[config.mk]
export PLATFORM = ihp-sg13g2
export DESIGN_NAME = note_envelope
export DESIGN_NICKNAME = d
export VERILOG_FILES = /design/src/rtl/note_envelope_pkg.sv /design/src/rtl/note_envelope_prescaler.sv /design/src/rtl/note_envelope.sv
export SDC_FILE = /design/constraint.sdc
export NUM_CORES = 1
export LEC_CHECK = 0
export BUFFER_PORTS_ARGS = -buffer_cell sg13g2_buf_2
export CORE_MARGIN = 20
export CORE_UTILIZATION = 60
export DETAILED_ROUTE_END_ITERATION = 8
export GPL_ROUTABILITY_DRIVEN = 0
export PLACE_DENSITY_LB_ADDON = 0.08
export SLEW_MARGIN = 0
export SYNTH_ARGS = -nofsm -noshare
export SYNTH_HDL_FRONTEND = slang
export SYNTH_HIERARCHICAL = 1
export SYNTH_SLANG_ARGS = --single-unit
[constraint.sdc]
create_clock -name clk -period 2.7 [get_ports clk]
set_input_delay 0.135 -clock clk [delete_from_list [all_inputs] [get_ports clk]]
set_output_delay 0.135 -clock clk [all_outputs]
set_load 0.03 [all_outputs]
[src/rtl/note_envelope_pkg.sv]
// Shared note-packet definitions for the SPI receiver, envelope shapers and tone generators.
package note_envelope_pkg;

    localparam int unsigned PACKET_SIZE = 24;
    localparam int unsigned TUNE_W      = 16;
    localparam int unsigned VOL_W       = 8;
    localparam int unsigned TUNE_MSB    = 23;
    localparam int unsigned TUNE_LSB    = 8;
    localparam int unsigned VOL_MSB     = 7;
    localparam int unsigned VOL_LSB     = 0;

    typedef struct packed {
        logic [TUNE_W-1:0] tune_word;
        logic [VOL_W-1:0]  volume;
    } packetType;

    typedef enum logic [2:0] {
        IDLE,
        ATTACK,
        SUSTAIN,
        RELEASE,
        RETRIG
    } envState;

    // Rising ramp: add in 9 bits, then clamp at the target so 8 bits never wrap.
    function automatic logic [VOL_W-1:0] vol_rise(input logic [VOL_W-1:0] cur,
                                                  input logic [VOL_W-1:0] tgt,
                                                  input logic [VOL_W-1:0] inc);
        logic [VOL_W:0] sum;
        sum = {1'b0, cur} + {1'b0, inc};
        return (sum > {1'b0, tgt}) ? tgt : sum[VOL_W-1:0];
    endfunction

    // Falling ramp toward flr without undershoot; caller guarantees cur >= flr.
    function automatic logic [VOL_W-1:0] vol_fall(input logic [VOL_W-1:0] cur,
                                                  input logic [VOL_W-1:0] flr,
                                                  input logic [VOL_W-1:0] dec);
        return ((cur - flr) > dec) ? (cur - dec) : flr;
    endfunction

endpackage

[src/rtl/note_envelope_prescaler.sv]
// Tick prescaler: counts amplitude-update strobes and flags every DIV-th one as an envelope step.
module env_prescaler #(
    parameter int unsigned DIV = 64
) (
    input  logic clk,
    input  logic rst_n,
    input  logic tick,
    output logic step_c
);

    localparam int unsigned CNT_W = (DIV > 1) ? $clog2(DIV) : 1;
    localparam logic [CNT_W-1:0] LAST = CNT_W'(DIV - 1);

    logic [CNT_W-1:0] cnt_q;
    logic [CNT_W-1:0] cnt_d;
    logic             last_c;

    always_comb begin
        last_c = (cnt_q == LAST);
        cnt_d  = cnt_q;
        if (tick) begin
            cnt_d = last_c ? '0 : cnt_q + CNT_W'(1);
        end
    end

    assign step_c = tick & last_c;

    always_ff @(posedge clk or negedge rst_n) begin
        if (!rst_n) begin
            cnt_q <= '0;
        end else begin
            cnt_q <= cnt_d;
        end
    end

endmodule

[src/rtl/note_envelope.sv]
// Per-track attack/sustain/release volume shaper that holds the tune word through release.
// Define NOTE_ENVELOPE_EXP_RELEASE_EN for exponential-like decay in RELEASE and RETRIG.
module note_envelope
    import note_envelope_pkg::*;
#(
    parameter logic [7:0]  ATTACK_STEP  = 8'd4,
    parameter logic [7:0]  RELEASE_STEP = 8'd1,
    parameter int unsigned ENV_DIV      = 64
) (
    input  logic                   clk,
    input  logic                   reset,
    input  logic                   tick,
    input  logic [PACKET_SIZE-1:0] noteIn,
    output logic [PACKET_SIZE-1:0] noteOut,
    output logic                   active
);

    envState           state_q, state_d;
    logic [VOL_W-1:0]  vol_q, vol_d;
    logic [TUNE_W-1:0] held_q, held_d;
    logic [TUNE_W-1:0] pend_q, pend_d;
    logic              active_q, active_d;

    logic              step_c;
    logic [TUNE_W-1:0] in_tune_c;
    logic [VOL_W-1:0]  in_vol_c;
    logic              note_on_c;
    logic [VOL_W-1:0]  rel_dec_c;
    logic [VOL_W-1:0]  rise_c;
    logic [VOL_W-1:0]  fall_c;
    logic              go_down_c;

    env_prescaler #(
        .DIV (ENV_DIV)
    ) u_prescaler (
        .clk    (clk),
        .rst_n  (reset),
        .tick   (tick),
        .step_c (step_c)
    );

    assign in_tune_c = noteIn[TUNE_MSB:TUNE_LSB];
    assign in_vol_c  = noteIn[VOL_MSB:VOL_LSB];
    assign note_on_c = (in_tune_c != '0) && (in_vol_c != '0);

`ifdef NOTE_ENVELOPE_EXP_RELEASE_EN
    logic [VOL_W-1:0] shr_c;
    assign shr_c     = vol_q >> 3;
    assign rel_dec_c = (shr_c > RELEASE_STEP) ? shr_c : RELEASE_STEP;
`else
    assign rel_dec_c = RELEASE_STEP;
`endif

    assign rise_c = vol_rise(vol_q, in_vol_c, ATTACK_STEP);
    assign fall_c = vol_fall(vol_q, '0, rel_dec_c);

    // Envelope next state; a step that enters RELEASE/RETRIG also applies the first decrement.
    always_comb begin
        state_d   = state_q;
        vol_d     = vol_q;
        held_d    = held_q;
        pend_d    = pend_q;
        go_down_c = 1'b0;

        if ((state_q == RETRIG) && (in_tune_c != '0)) begin
            pend_d = in_tune_c;
        end

        if (step_c) begin
            case (state_q)
                IDLE: begin
                    if (note_on_c) begin
                        held_d  = in_tune_c;
                        vol_d   = rise_c;
                        state_d = (rise_c == in_vol_c) ? SUSTAIN : ATTACK;
                    end
                end
                ATTACK, SUSTAIN: begin
                    if (!note_on_c) begin
                        state_d   = RELEASE;
                        go_down_c = 1'b1;
                    end else if (in_tune_c != held_q) begin
                        state_d   = RETRIG;
                        pend_d    = in_tune_c;
                        go_down_c = 1'b1;
                    end else if (state_q == ATTACK) begin
                        vol_d = rise_c;
                        if (rise_c == in_vol_c) begin
                            state_d = SUSTAIN;
                        end
                    end else if (vol_q < in_vol_c) begin
                        vol_d = rise_c;
                    end else begin
                        vol_d = vol_fall(vol_q, in_vol_c, RELEASE_STEP);
                    end
                end
                RELEASE: begin
                    if (note_on_c && (in_tune_c == held_q)) begin
                        vol_d   = rise_c;
                        state_d = (rise_c == in_vol_c) ? SUSTAIN : ATTACK;
                    end else if (note_on_c) begin
                        state_d   = RETRIG;
                        pend_d    = in_tune_c;
                        go_down_c = 1'b1;
                    end else begin
                        go_down_c = 1'b1;
                    end
                end
                RETRIG: begin
                    go_down_c = 1'b1;
                end
                default: begin
                    state_d = IDLE;
                    vol_d   = '0;
                    held_d  = '0;
                end
            endcase

            // Reaching silence either hands over to the pending note or goes idle.
            if (go_down_c) begin
                vol_d = fall_c;
                if (fall_c == '0) begin
                    if ((state_d == RETRIG) && note_on_c) begin
                        held_d  = pend_d;
                        state_d = ATTACK;
                    end else begin
                        held_d  = '0;
                        state_d = IDLE;
                    end
                end
            end
        end

        active_d = (state_d != IDLE);
    end

    always_ff @(posedge clk or negedge reset) begin
        if (!reset) begin
            state_q  <= IDLE;
            vol_q    <= '0;
            held_q   <= '0;
            pend_q   <= '0;
            active_q <= 1'b0;
        end else begin
            state_q  <= state_d;
            vol_q    <= vol_d;
            held_q   <= held_d;
            pend_q   <= pend_d;
            active_q <= active_d;
        end
    end

    assign noteOut = {held_q, vol_q};
    assign active  = active_q;

    a_attack_step_nonzero: assert property (@(posedge clk) disable iff (!reset) ATTACK_STEP != 8'd0)
        else $error("note_envelope: ATTACK_STEP must be nonzero");

    a_env_div_range: assert property (@(posedge clk) disable iff (!reset)
                                      (ENV_DIV >= 2) && (ENV_DIV <= 256))
        else $error("note_envelope: ENV_DIV must be within 2..256");

endmodule

# --- Yosys cells after proc, flatten, opt, wreduce, memory -nomap -nowiden ---
# Cells that the tools add are included.
word_totals:
  reg_bits: 50
  input_bits: 27
  out_inout_bits: 25
  word_cells: 84
classes:
  addsub: 4
  n_lt_le_gt_ge: 4
  n_eq_ne: 14
  n_mux: 43
  bitwise: 1
  reduce_logical: 12
op_table:
  columns: ["operator", "n"]
  rows:
  - ["16-bit 2-to-1 mux", 10]
  - ["8-bit 2-to-1 mux", 10]
  - ["16-bit case mux with 2 select lines", 2]
  - ["3-bit 2-to-1 mux", 11]
  - ["8-bit case mux with 4 select lines", 1]
  - ["16-bit equality test", 1]
  - ["8-bit by 1-bit > comparator with 1-bit output, second input constant", 2]
  - ["16-bit != test", 1]
  - ["16-bit nonzero test", 1]
  - ["3-bit != test, second input constant", 4]
  - ["3-bit case mux with 4 select lines", 1]
  - ["8-bit by 3-bit adder with 9-bit output, second input constant", 1]
  - ["9-bit by 8-bit > comparator with 1-bit output", 1]
  - ["8-bit equality test", 1]
  - ["8-bit logical NOT", 1]
  - ["8-bit less-than comparator", 1]
  - ["8-bit nonzero test", 1]
  - ["8-bit by 1-bit subtractor with 8-bit output, second input constant", 1]
  - ["8-bit subtractor", 1]
  - ["6-bit by 1-bit adder with 6-bit output, second input constant", 1]
  - ["3-bit by 2-bit equality test with 1-bit output, second input constant", 2]
  - ["3-bit equality test, second input constant", 2]
  - ["6-bit equality test, second input constant", 1]
  - ["6-bit 2-to-1 mux", 1]
  - ["other kinds (12)", 19]

# --- Depth between registers and ports, before layout ---
# Gate-level depths: netlist of the first run.
depth:
  word_depth: 17
  mapped_depth: 12

# --- Modules after synthesis ---
# Netlist of the first run, hierarchy kept.
modules_own_cells:
  columns: ["module", "n_inst", "cells_per_inst", "area_each_um2", "seq_area_each_um2"]
  rows:
  - ["note_envelope", 1, 378, 4943.4, 1371.7]
  - ["env_prescaler", 1, 20, 451.8, 293.9]

# --- Worst setup path after synthesis of the first run ---
# No wires, ideal clock.
synth_timing:
  path_type: "reg-to-reg"
  start: "register vol_q[4]"
  end: "register vol_q[4]"
  arrival_time_ns: 1.671
  slack_ns: 0.903
  stages_incl_launch_ff: 13
  n_path_buf: 2
  period_less_slack_ns: 1.797
  cell_sequence: "dfrbpq_1 -> buf_16 -> nand3_1 -> buf_4 -> o21ai_1 -> nand4_1 -> a221oi_1 -> o21ai_1 -> a22oi_1 -> nand2_2 -> mux2_1 -> a221oi_1 -> o21ai_1"
synth_via:
  elab_chain_len: 9
  word_cells_on_any_way: 18
  classes_between: "3 x add/sub; 4 x order compare; 11 x mux"
synth_rtl:
  columns: ["element", "line_no", "text"]
  rows:
  - ["start, declared", "note_envelope.sv:19", "logic [VOL_W-1:0] vol_q, vol_d;"]
  - ["start signal, assigned", "note_envelope.sv:146", "vol_q <= vol_d;"]
  - ["8-bit by 3-bit adder with 9-bit output / 8-bit subtractor (equally long branches)", "note_envelope_pkg.sv:30, note_envelope_pkg.sv:38", null]
  - ["9-bit by 8-bit > comparator with 1-bit output / 8-bit by 1-bit > comparator with 1-bit output (equally long branches)", "note_envelope_pkg.sv:31, note_envelope_pkg.sv:38", null]
  - ["8-bit 2-to-1 mux, on equally long branches", "note_envelope_pkg.sv:31, note_envelope_pkg.sv:38", null]
  - ["8-bit 2-to-1 mux", "note_envelope.sv:91", "end else if (vol_q < in_vol_c) begin"]
  - ["8-bit 2-to-1 mux", "note_envelope.sv:86", "end else if (state_q == ATTACK) begin"]
  - ["8-bit 2-to-1 mux", "note_envelope.sv:82", "end else if (in_tune_c != held_q) begin"]
  - ["8-bit 2-to-1 mux", "note_envelope.sv:79", "if (!note_on_c) begin"]
  - ["8-bit case mux with 4 select lines", "note_envelope.sv:70", "case (state_q)"]
  - ["8-bit 2-to-1 mux *", "note_envelope.sv:120", "if (go_down_c) begin"]
# Every way passes the cells marked *; elsewhere a longest branch is shown, timed or not. The select of a mux whose other input is x is not followed.
# A chain may end at the register's enable or synchronous reset.

# --- Worst setup path in the final report of the first run ---
layout_timing:
  start: "register vol_q[4]"
  end: "register vol_q[1]"
# Same word-level chain as after synthesis.

==> results of run 1 <==
## Yosys cell counts, drive strengths merged
library cell and count:
or3 2, and2 12, nand2 31, and4 3, dfrbpq 34, o21ai 36, inv 36, xnor2 11
nand4 11, nand3 14, nor2 26, nand3b 1, or4 3, mux2 14, xor2 21, a22oi 21
and3 2, a21o 8, or2 5, nor4 14, nor2b 14, nor3 9, a21oi 19, buf 29
a221oi 8, nand2b 14
## worst paths after layout
check	depth (start not counted)	startpoint	end
max	11	vol_q[4]	vol_q[1]
min	2	tick	u_prescaler/cnt_q[0]
max reg2reg	11	vol_q[4]	vol_q[1]
min reg2reg	1	u_prescaler/cnt_q[2]	u_prescaler/cnt_q[2]
max in group asynchronous	2	reset	vol_q[3]
min in group asynchronous	1	reset	state_q[1]
## worst max-delay path, cell delays in order (launching register included)
cell and delay [ns]:
dfrbpq_1 0.23, buf_1 0.21, xor2_1 0.25, mux2_1 0.21, a21oi_1 0.09, or4_1 0.11
o21ai_1 0.07, a22oi_1 0.16, nand2_2 0.19, mux2_1 0.17, a221oi_1 0.18, o21ai_1 0.09
## area by class of cell
cell class	instances	area (um^2)	area share, %
clock buffer	9	131	2.23
clock inverter	6	32.7	0.558
inverter	36	196	3.35
multi-input combinational	299	3180	54.3
sequential	34	1670	28.4
timing repair buffer	77	653	11.2
## layout by cell type, fill, tap and decap left out, drive strengths merged, types with 5 or more instances in the layout
| cell | n |
|---|---|
| a21o | 8 |
| a21oi | 19 |
| a221oi | 8 |
| a22oi | 21 |
| and2 | 12 |
| buf | 86 |
| dfrbpq | 34 |
| inv | 42 |
| mux2 | 14 |
| nand2 | 31 |
| nand2b | 14 |
| nand3 | 14 |
| nand4 | 11 |
| nor2 | 26 |
| nor2b | 14 |
| nor3 | 9 |
| nor4 | 14 |
| o21ai | 36 |
| or2 | 5 |
| xnor2 | 11 |
| xor2 | 21 |
## flip-flops by register name, indices dropped and copies added (netlist names)
signal             flops
active                 1
held_q                16
u_prescaler/cnt_q      6
vol_q                  8
state_q                3
## report_power, final
group	switching (W)	internal [W]
Combinational	0.000649	0.000450
Clock	0.000127	0.000129
Sequential	0.0000912	0.000870
## cells by family after synthesis
kind of cell	count (synthesis)
xor gates and xnor gates	32
muxes	14
AOI/OAI and AO/OA	92
and+or+nand+nor	161
DFF	34
buffers and inverters	65
## per-stage QoR
stage / util, % / area [um^2] / hold slack, ns
final: 68.3 / 5860 / 0.0800
after floorplan: - / 5400 / 0.208
after detailed placement: 66.4 / 5690 / 0.285
after global placement: 66.4 / 5690 / 0.267
after CTS: 68.3 / 5860 / 0.0661
after global routing: 68.3 / 5860 / 0.0716
## metal layers
layer | vias to the layer above | wire length (um)
Metal5 | - | 0
Metal4 | 0 | 410
Metal3 | 71 | 5340
Metal2 | 1352 | 5490
Metal1 | 1525 | -
==> reports/qor.yml, run 1 <==
p_leak_nw: 198
vias_per_cell: 6.39
htreeDepth: 3
antenna_found_initial: 0
reg2reg_slack_ns: 0.61
drc: 0
finalCriticalPeriod_ns: 2.09
synth_compound_area_share_pct: 17.8
drtAntennaViolNets: 0
die_y_um: 135
slew_headroom_pct: 87.1
synth_comb_area_leader: "simple AND/OR/NAND/NOR gates"
nets: 484
wl_per_cell_um: 24.4
cts_buffer_depth: 2
dieArea_um2: 18200
ir_worst_vdd_mv: 3.86
routed_wl_um: 11200
timing.final.ws_setup_ns: 0.610
grt_max_degree: 9
ys_ff_latch: 34
synth_fp_nets: 425
netlist_instances: 398
drive_above_1_share_pct: 15.6
fin_tns_setup_ns: 0
rsz0062_at_grt: "no"
worstMarginPinSlew_ns: 0.323
synthMuxAreaShare_pct: 4.71
fmax_mhz: 478
fin_crit_sh_pct: 77.4
use_metal2_pct: 20.5
syn-cell-area_um2: 5400
ios: 52
postCtsSetupRepairBufs: 0
cts_root_buffer: "buf_4"
die_x_um: 135
setup_viol: 0
avgSynthCellArea_um2: 13.6
fanout_violations: 0
initial_core_util_pct: 62.9
io_buffers: 51
first_global_vias: 2876
synthToLayoutAreaGrowth_pct: 8.54
final_cells: 461
yosysSeqAreaShare_pct: 30.9
insertion_delay_ns: 0.22
synth_area_leaders: "dfrbpq_1, o21ai_1, xor2_1"
hpwl_um: 9060
synth_top_area_cell: "dfrbpq_1"
clkTransAtPathRegs_ns: 0.04
clock_sinks: 34
hold_violations: 0
core_area_um2: 8580
metal4_usage_pct: 0
place_worst_setup_slack_ns: 0.654
first_iter_violations: 224
synth-xor-area-share_pct: 8.61
globalRoutemetal3Util_pct: 14.1
power.total_w: 0.00232
arrival_ns: 2.19
yosysUniqueCellTypes: 37
cp.required_ns: 2.80
drt_first_pass_iters: 4
slew_violations: 0
power_density_nw_per_um2: 395
diodes: 0
nWellTaps: 0
grtUsageTotal_pct: 8.46
grt_first_pass_wirelength_um: 17500
cts_resized: 0
min-delay-path-class: "input pin to flop"
cts_tree: "built"
synth_warnings: 4
synthSimpleGateAreaFrac_pct: 27.8
grt_overflow: 0
hold_buffers: 0
grt_most_used_layer: "Metal2"
synthDominantCellAreaShare_pct: 30.9
crit_fanout: 8
cts_made_buffers: 9
rows: 24
end_kind: "flop"
placed_cells: 446
cp-start-kind: "flop"
fillers: 456
vias: 2948
maxCapViolCount: 0
outcome: "complete, no violations"
skew_ns: 0.00415
setup.worst_path.class: "flop to flop"
No activity file was read; power rests on OpenSTA's default activity.
==> inputs of run 2 (changes only) <==
--- a/config.mk
+++ b/config.mk
@@ -5,9 +5,10 @@
 export SDC_FILE = /design/constraint.sdc
 export NUM_CORES = 1
 export LEC_CHECK = 0
+export ABC_AREA = 1
 export BUFFER_PORTS_ARGS = -buffer_cell sg13g2_buf_2
 export CORE_MARGIN = 20
-export CORE_UTILIZATION = 60
+export CORE_UTILIZATION = 54
 export DETAILED_ROUTE_END_ITERATION = 8
 export GPL_ROUTABILITY_DRIVEN = 0
 export PLACE_DENSITY_LB_ADDON = 0.08
==> constraint.sdc (replaced) <==
create_clock -name clk -period 1.9 [get_ports clk]
set_input_delay 0.095 -clock clk [delete_from_list [all_inputs] [get_ports clk]]
set_output_delay 0.095 -clock clk [all_outputs]
set_load 0.03 [all_outputs]
==> run 2 against run 1 <==
Net effect: critical path depth increased by 1; global-route usage up 0.39 points; design area grew 38%; highest routed layer unchanged; utilization fell by 3.8 points; area after synthesis grew 32%; first-iteration DRC count up 27%; sequential share of layout area rose by 1.9 points; worst hold slack better by 0.026 ns; wire length grew 39%.
==> reports/qor.yml, run 2 <==
cp.required_ns: 2.02
avgSynthCellArea_um2: 12.1
wl_per_cell_um: 22.7
worstMarginPinSlew_ns: 0.289
diodes: 0
final_cells: 687
arrival_ns: 1.88
synth_area_leaders: "dfrbpq_1, nand2_1, o21ai_1"
dieArea_um2: 24000
core_area_um2: 12600
finalCriticalPeriod_ns: 1.76
clkTransAtPathRegs_ns: 0.05
wl_metal4_um: 508
setup_viol: 0
grt_first_pass_wirelength_um: 24700
cp-start-kind: "input pin"
first_iter_violations: 284
utilization_pct: 64.5
clock_sinks: 50
setup.worst_path.class: "input pin to flop"
timing.final.ws_setup_ns: 0.137
multi_input_area_um2: 4120
metal2_length_um: 7930
drt_first_pass_iters: 4
p_leak_nw: 310
drtAntennaViolNets: 0
cts_tree: "built"
synth_warnings: 4
htreeDepth: 3
final_cell_mix: "nand2_1, o21ai_1, nor2_1"
placed_cells: 659
synthToLayoutAreaGrowth_pct: 13.7
ir_worst_vdd_mv: 7.49
fmax_mhz: 567
cts_root_buffer: "buf_4"
register_area_um2: 2460
grt_max_degree: 9
hold_violations: 0
power.total_w: 0.00482
netlist_instances: 589
yosysUniqueCellTypes: 27
die_y_um: 155
fillers: 722
fin_area_um2: 8110
drive_above_1_share_pct: 17.5
synthFlopType: "dfrbpq_1"
slew_headroom_pct: 88.5
drc: 0
crit_chain: "dlygate4sd3_1 -> buf_2 -> nand2_2 -> nor3_2 -> nand3_1 -> nor2_1 -> buf_2 -> buf_1 -> buf_1 -> o21ai_1 -> a21oi_2 -> a21oi_1"
synthDominantCellAreaShare_pct: 34.4
routed_wl_um: 15600
cp_slowest_stage_delay_ns: 0.34
skew_ns: 0.0134
outcome: "complete, no violations"
vias: 4183
fin_crit_sh_pct: 92.8
reg2reg_slack_ns: 0.15
vias_per_cell: 6.09
end_kind: "flop"
nets: 710
synth.most_common_cell: "nand2_1"
slew_violations: 0
antenna_found_initial: 0
slowest_stage: "dlygate4sd3_1"
first_global_vias: 4112
synth_top_area_cell: "dfrbpq_1"
synthTopCellsByCount: "nand2_1, o21ai_1, nor2_1"
grtUsageTotal_pct: 8.85
wl_metal3_um: 7160
hpwl_um: 12400
fanout_violations: 0
rows: 29
final_common_cell: "nand2_1"
rsz0062_at_grt: "yes"
cts_made_buffers: 9
grt_overflow: 0
io_buffers: 51
crit_fanout: 8
cts_buffer_depth: 2
die_x_um: 155
initial_core_util_pct: 56.7
power_density_nw_per_um2: 594
synth_fp_nets: 616
yosysSeqAreaShare_pct: 34.4
place_worst_setup_slack_ns: 0.0786
ios: 52
top_regs: "held_q x16, pend_q x16, vol_q x8"
ys_ff_latch: 50
syn-cell-area_um2: 7130
min-delay-path-class: "input pin to asynchronous set/reset pin"
maxCapViolCount: 0
post_dp_cell_area_um2: 7780
nWellTaps: 0
insertion_delay_ns: 0.24
==> run 2: changes by cell type after synthesis, moves of 10 or more <==
cell,previous run,this run
nand2_1,30,113
nor2_1,24,66
a21oi_1,16,51
o21ai_1,36,69
inv_1,36,59
dfrbpq_1,34,50
xor2_1,21,6
mux2_1,14,0
nand2_2,1,14
nand3_1,14,27
xnor2_1,11,24
and2_1,12,2
nor2b_1,13,3
==> run 2: final timing paths <==
path	to	start	cells after the start
max in group asynchronous	u_prescaler/cnt_q[1]	reset	3
min in group clk	pend_q[14]	noteIn[22]	3
setup reg to reg	vol_q[3]	vol_q[2]	16
hold reg to reg	u_prescaler/cnt_q[1]	u_prescaler/cnt_q[1]	1
hold / removal	held_q[8]	reset	1
setup / recovery	held_q[0]	tick	12
==> run 2: cells by family after synthesis <==
kind of cell,synth area share [%]
compound gates,20.7
xor+xnor,6.11
buf+inv,8.33
flops,34.4
simple gates,30.5
==> run 2: power breakdown <==
part           total (W)  switching [W]  internal, W
logic            0.00229        0.00139     0.000894
registers        0.00210       0.000200      0.00190
clock network   0.000424       0.000240     0.000184
total            0.00482        0.00183      0.00298
==> run 2: metrics by stage <==
stage / setup TNS (ns) / hold WS [ns]
6_report: 0 / 0.106
5_1_grt: -0.0381 / 0.0884
4_1_cts: 0 / 0.0952
3_5_place_dp: 0 / 0.254
3_3_place_gp: 0 / 0.251
2_1_floorplan: 0 / 0.168
==> run 2: worst max-delay path, delay by kind of cell <==
kind | cells | cell delay [ns]
simple gates | 4 | 0.65
buf+inv | 5 | 0.91
compound gates | 3 | 0.21
==> run 2: layout make-up <==
class / count / area share (%)
Clock buffer: 9 / 1.61
Clock inverter: 6 / 0.403
Inverter: 68 / 4.88
Multi-Input combinational cell: 448 / 50.8
Sequential cell: 50 / 30.3
Timing Repair Buffer: 106 / 12.0
==> run 2: layer usage <==
| metal | share of wire [%] | vias to the layer above | GRT usage (%) |
|---|---|---|---|
| Metal4 | 3.3 | 0 | 0.0963 |
| Metal1 | - | 2174 | - |
| Metal3 | 46 | 120 | 14.8 |
| Metal2 | 51 | 1889 | 21.3 |
| Metal5 | 0 | - | 0 |
==> run 2: timing repair <==
action                     CTS  global route
setup endpoints to repair    0             9
resized for setup            0            14
hold buffers                 1             0
setup buffers                0            12
hold endpoints to repair     1             0
==> inputs of run 3 (changes only) <==
--- a/config.mk
+++ b/config.mk
@@ -5,10 +5,9 @@
 export SDC_FILE = /design/constraint.sdc
 export NUM_CORES = 1
 export LEC_CHECK = 0
-export ABC_AREA = 1
 export BUFFER_PORTS_ARGS = -buffer_cell sg13g2_buf_2
 export CORE_MARGIN = 20
-export CORE_UTILIZATION = 54
+export CORE_UTILIZATION = 52
 export DETAILED_ROUTE_END_ITERATION = 8
 export GPL_ROUTABILITY_DRIVEN = 0
 export PLACE_DENSITY_LB_ADDON = 0.08
==> run 3 against run 2 <==
Net effect: fmax shrank 4.3%; flip-flop and latch count shrank 16; global-route usage down 0.91 points; design area shrank 25%; sequential power fell by 34%.
==> reports/qor.yml, run 3 (same netlist as run 1, synthesis figures left out) <==
hold_violations: 0
cp-start-kind: "flop"
die_x_um: 142
die_y_um: 142
maxCapViolCount: 0
ir_worst_vdd_mv: 7.22
fin_crit_sh_pct: 96.9
r2r_cells: 12
min-delay-path-class: "input pin to flop"
routed_wl_um: 11700
crit_cells: 12
clkTransAtPathRegs_ns: 0.04
arrival_ns: 1.94
setup_viol: 0
grt_max_degree: 9
path_buf_inv: 2
grtUsageTotal_pct: 7.94
diodes: 0
whs_path_depth: 2
first_iter_violations: 168
cp.required_ns: 2.00
clock_sinks: 34
top_regs: "held_q x16, vol_q x8, u_prescaler/cnt_q x6"
drt_first_pass_iters: 4
power.total_w: 0.00340
largest_register_ffs: 16
vias: 3045
final_common_cell: "buf_2"
fanout_violations: 0
cts_made_buffers: 9
initial_core_util_pct: 54.2
worstMarginPinSlew_ns: 0.307
slew_headroom_pct: 87.8
skew_ns: 0.0101
nWellTaps: 0
grt_first_pass_wirelength_um: 18200
post_dp_cell_area_um2: 5850
antenna_found_initial: 0
vias_per_cell: 6.21
cp_slowest_stage_delay_ns: 0.22
utilization_pct: 61.5
cts_root_buffer: "buf_4"
crit_fanout: 7
dieArea_um2: 20100
hpwl_um: 9380
crit_chain: "buf_1 -> nand2_1 -> a21oi_1 -> nand3_1 -> a221oi_1 -> o21ai_1 -> a22oi_1 -> nand2_2 -> buf_1 -> mux2_1 -> a221oi_1 -> o21ai_1"
insertion_delay_ns: 0.23
grt_overflow: 0
finalCriticalPeriod_ns: 1.84
setup.worst_path.class: "flop to flop"
end_kind: "flop"
cpLargestDelayFamily: "compound AO/OA/AOI/OAI gates"
top_register: "held_q"
io_buffers: 51
first_global_vias: 3061
core_area_um2: 9950
nets: 513
cts_tree: "built"
drtAntennaViolNets: 0
power_density_nw_per_um2: 556
drc: 0
outcome: "complete, no violations"
fin_area_um2: 6120
ios: 52
timing.final.ws_setup_ns: 0.0588
fmax_mhz: 543
p_leak_nw: 265
slowest_stage: "dfrbpq_2"
synthToLayoutAreaGrowth_pct: 13.4
htreeDepth: 3
rows: 26
final_cell_mix: "buf_2, buf_1, inv_1"
cts_buffer_depth: 2
slew_violations: 0
wl_per_cell_um: 23.9
drive_above_1_share_pct: 17.3
place_worst_setup_slack_ns: 0.00968
-- run 3: cell types whose count changed in the layout (fill, tap and decap cells not counted), moves of 15 or more --
cell      change
a21oi_1      -34
dfrbpq_1     -15
inv_1        -20
nand2_1      -82
nor2_1       -42
o21ai_1      -33
xor2_1       +15
-- run 3: layout make-up --
class,instances,area [um^2]
Sequential cell,34,1670
Timing Repair Buffer,106,893
Fill cell,564,3830
Multi-Input combinational cell,299,3200
Clock buffer,9,131
Clock inverter,6,32.7
Inverter,36,196
-- run 3: path summary, 6_finish.rpt --
check	start	endpoint	slack, ns
min in group asynchronous	reset	vol_q[0]	0.12
max in group asynchronous	reset	held_q[14]	1.23
min reg2reg	u_prescaler/cnt_q[5]	u_prescaler/cnt_q[5]	0.28
max reg2reg	vol_q[2]	vol_q[4]	0.06
min	tick	u_prescaler/cnt_q[0]	0.03
max	vol_q[2]	vol_q[4]	0.06
-- run 3: where the power goes --
part | switching, W | internal (W)
sequential | 0.000135 | 0.00124
combinational | 0.000947 | 0.000714
clock | 0.000182 | 0.000183
total | 0.00126 | 0.00214
-- run 3: repair_timing --
item	in CTS	in global routing
gates resized for setup	0	11
endpoints found under the setup margin	2	7
hold buffers	0	0
endpoints found under the hold margin	0	0
setup buffers	2	7
pin swaps	0	6
-- run 3: per-layer routing --
layer   GRT usage (%)  up-vias  wire length, um
Metal4              0        3              368
Metal2           18.3     1387             5640
Metal5              0        -               20
Metal1              -     1586                -
Metal3           14.0       69             5690
-- run 3: metrics by stage --
stage / hold WS [ns] / TNS, ns / instances
final: 0.0323 / 0 / 490
after global routing: 0.0142 / -0.0618 / 490
after CTS: 0.0154 / 0 / 483
after detailed placement: 0.269 / 0 / 466
after global placement: 0.256 / 0 / 466
after floorplan: 0.168 / 0 / 398
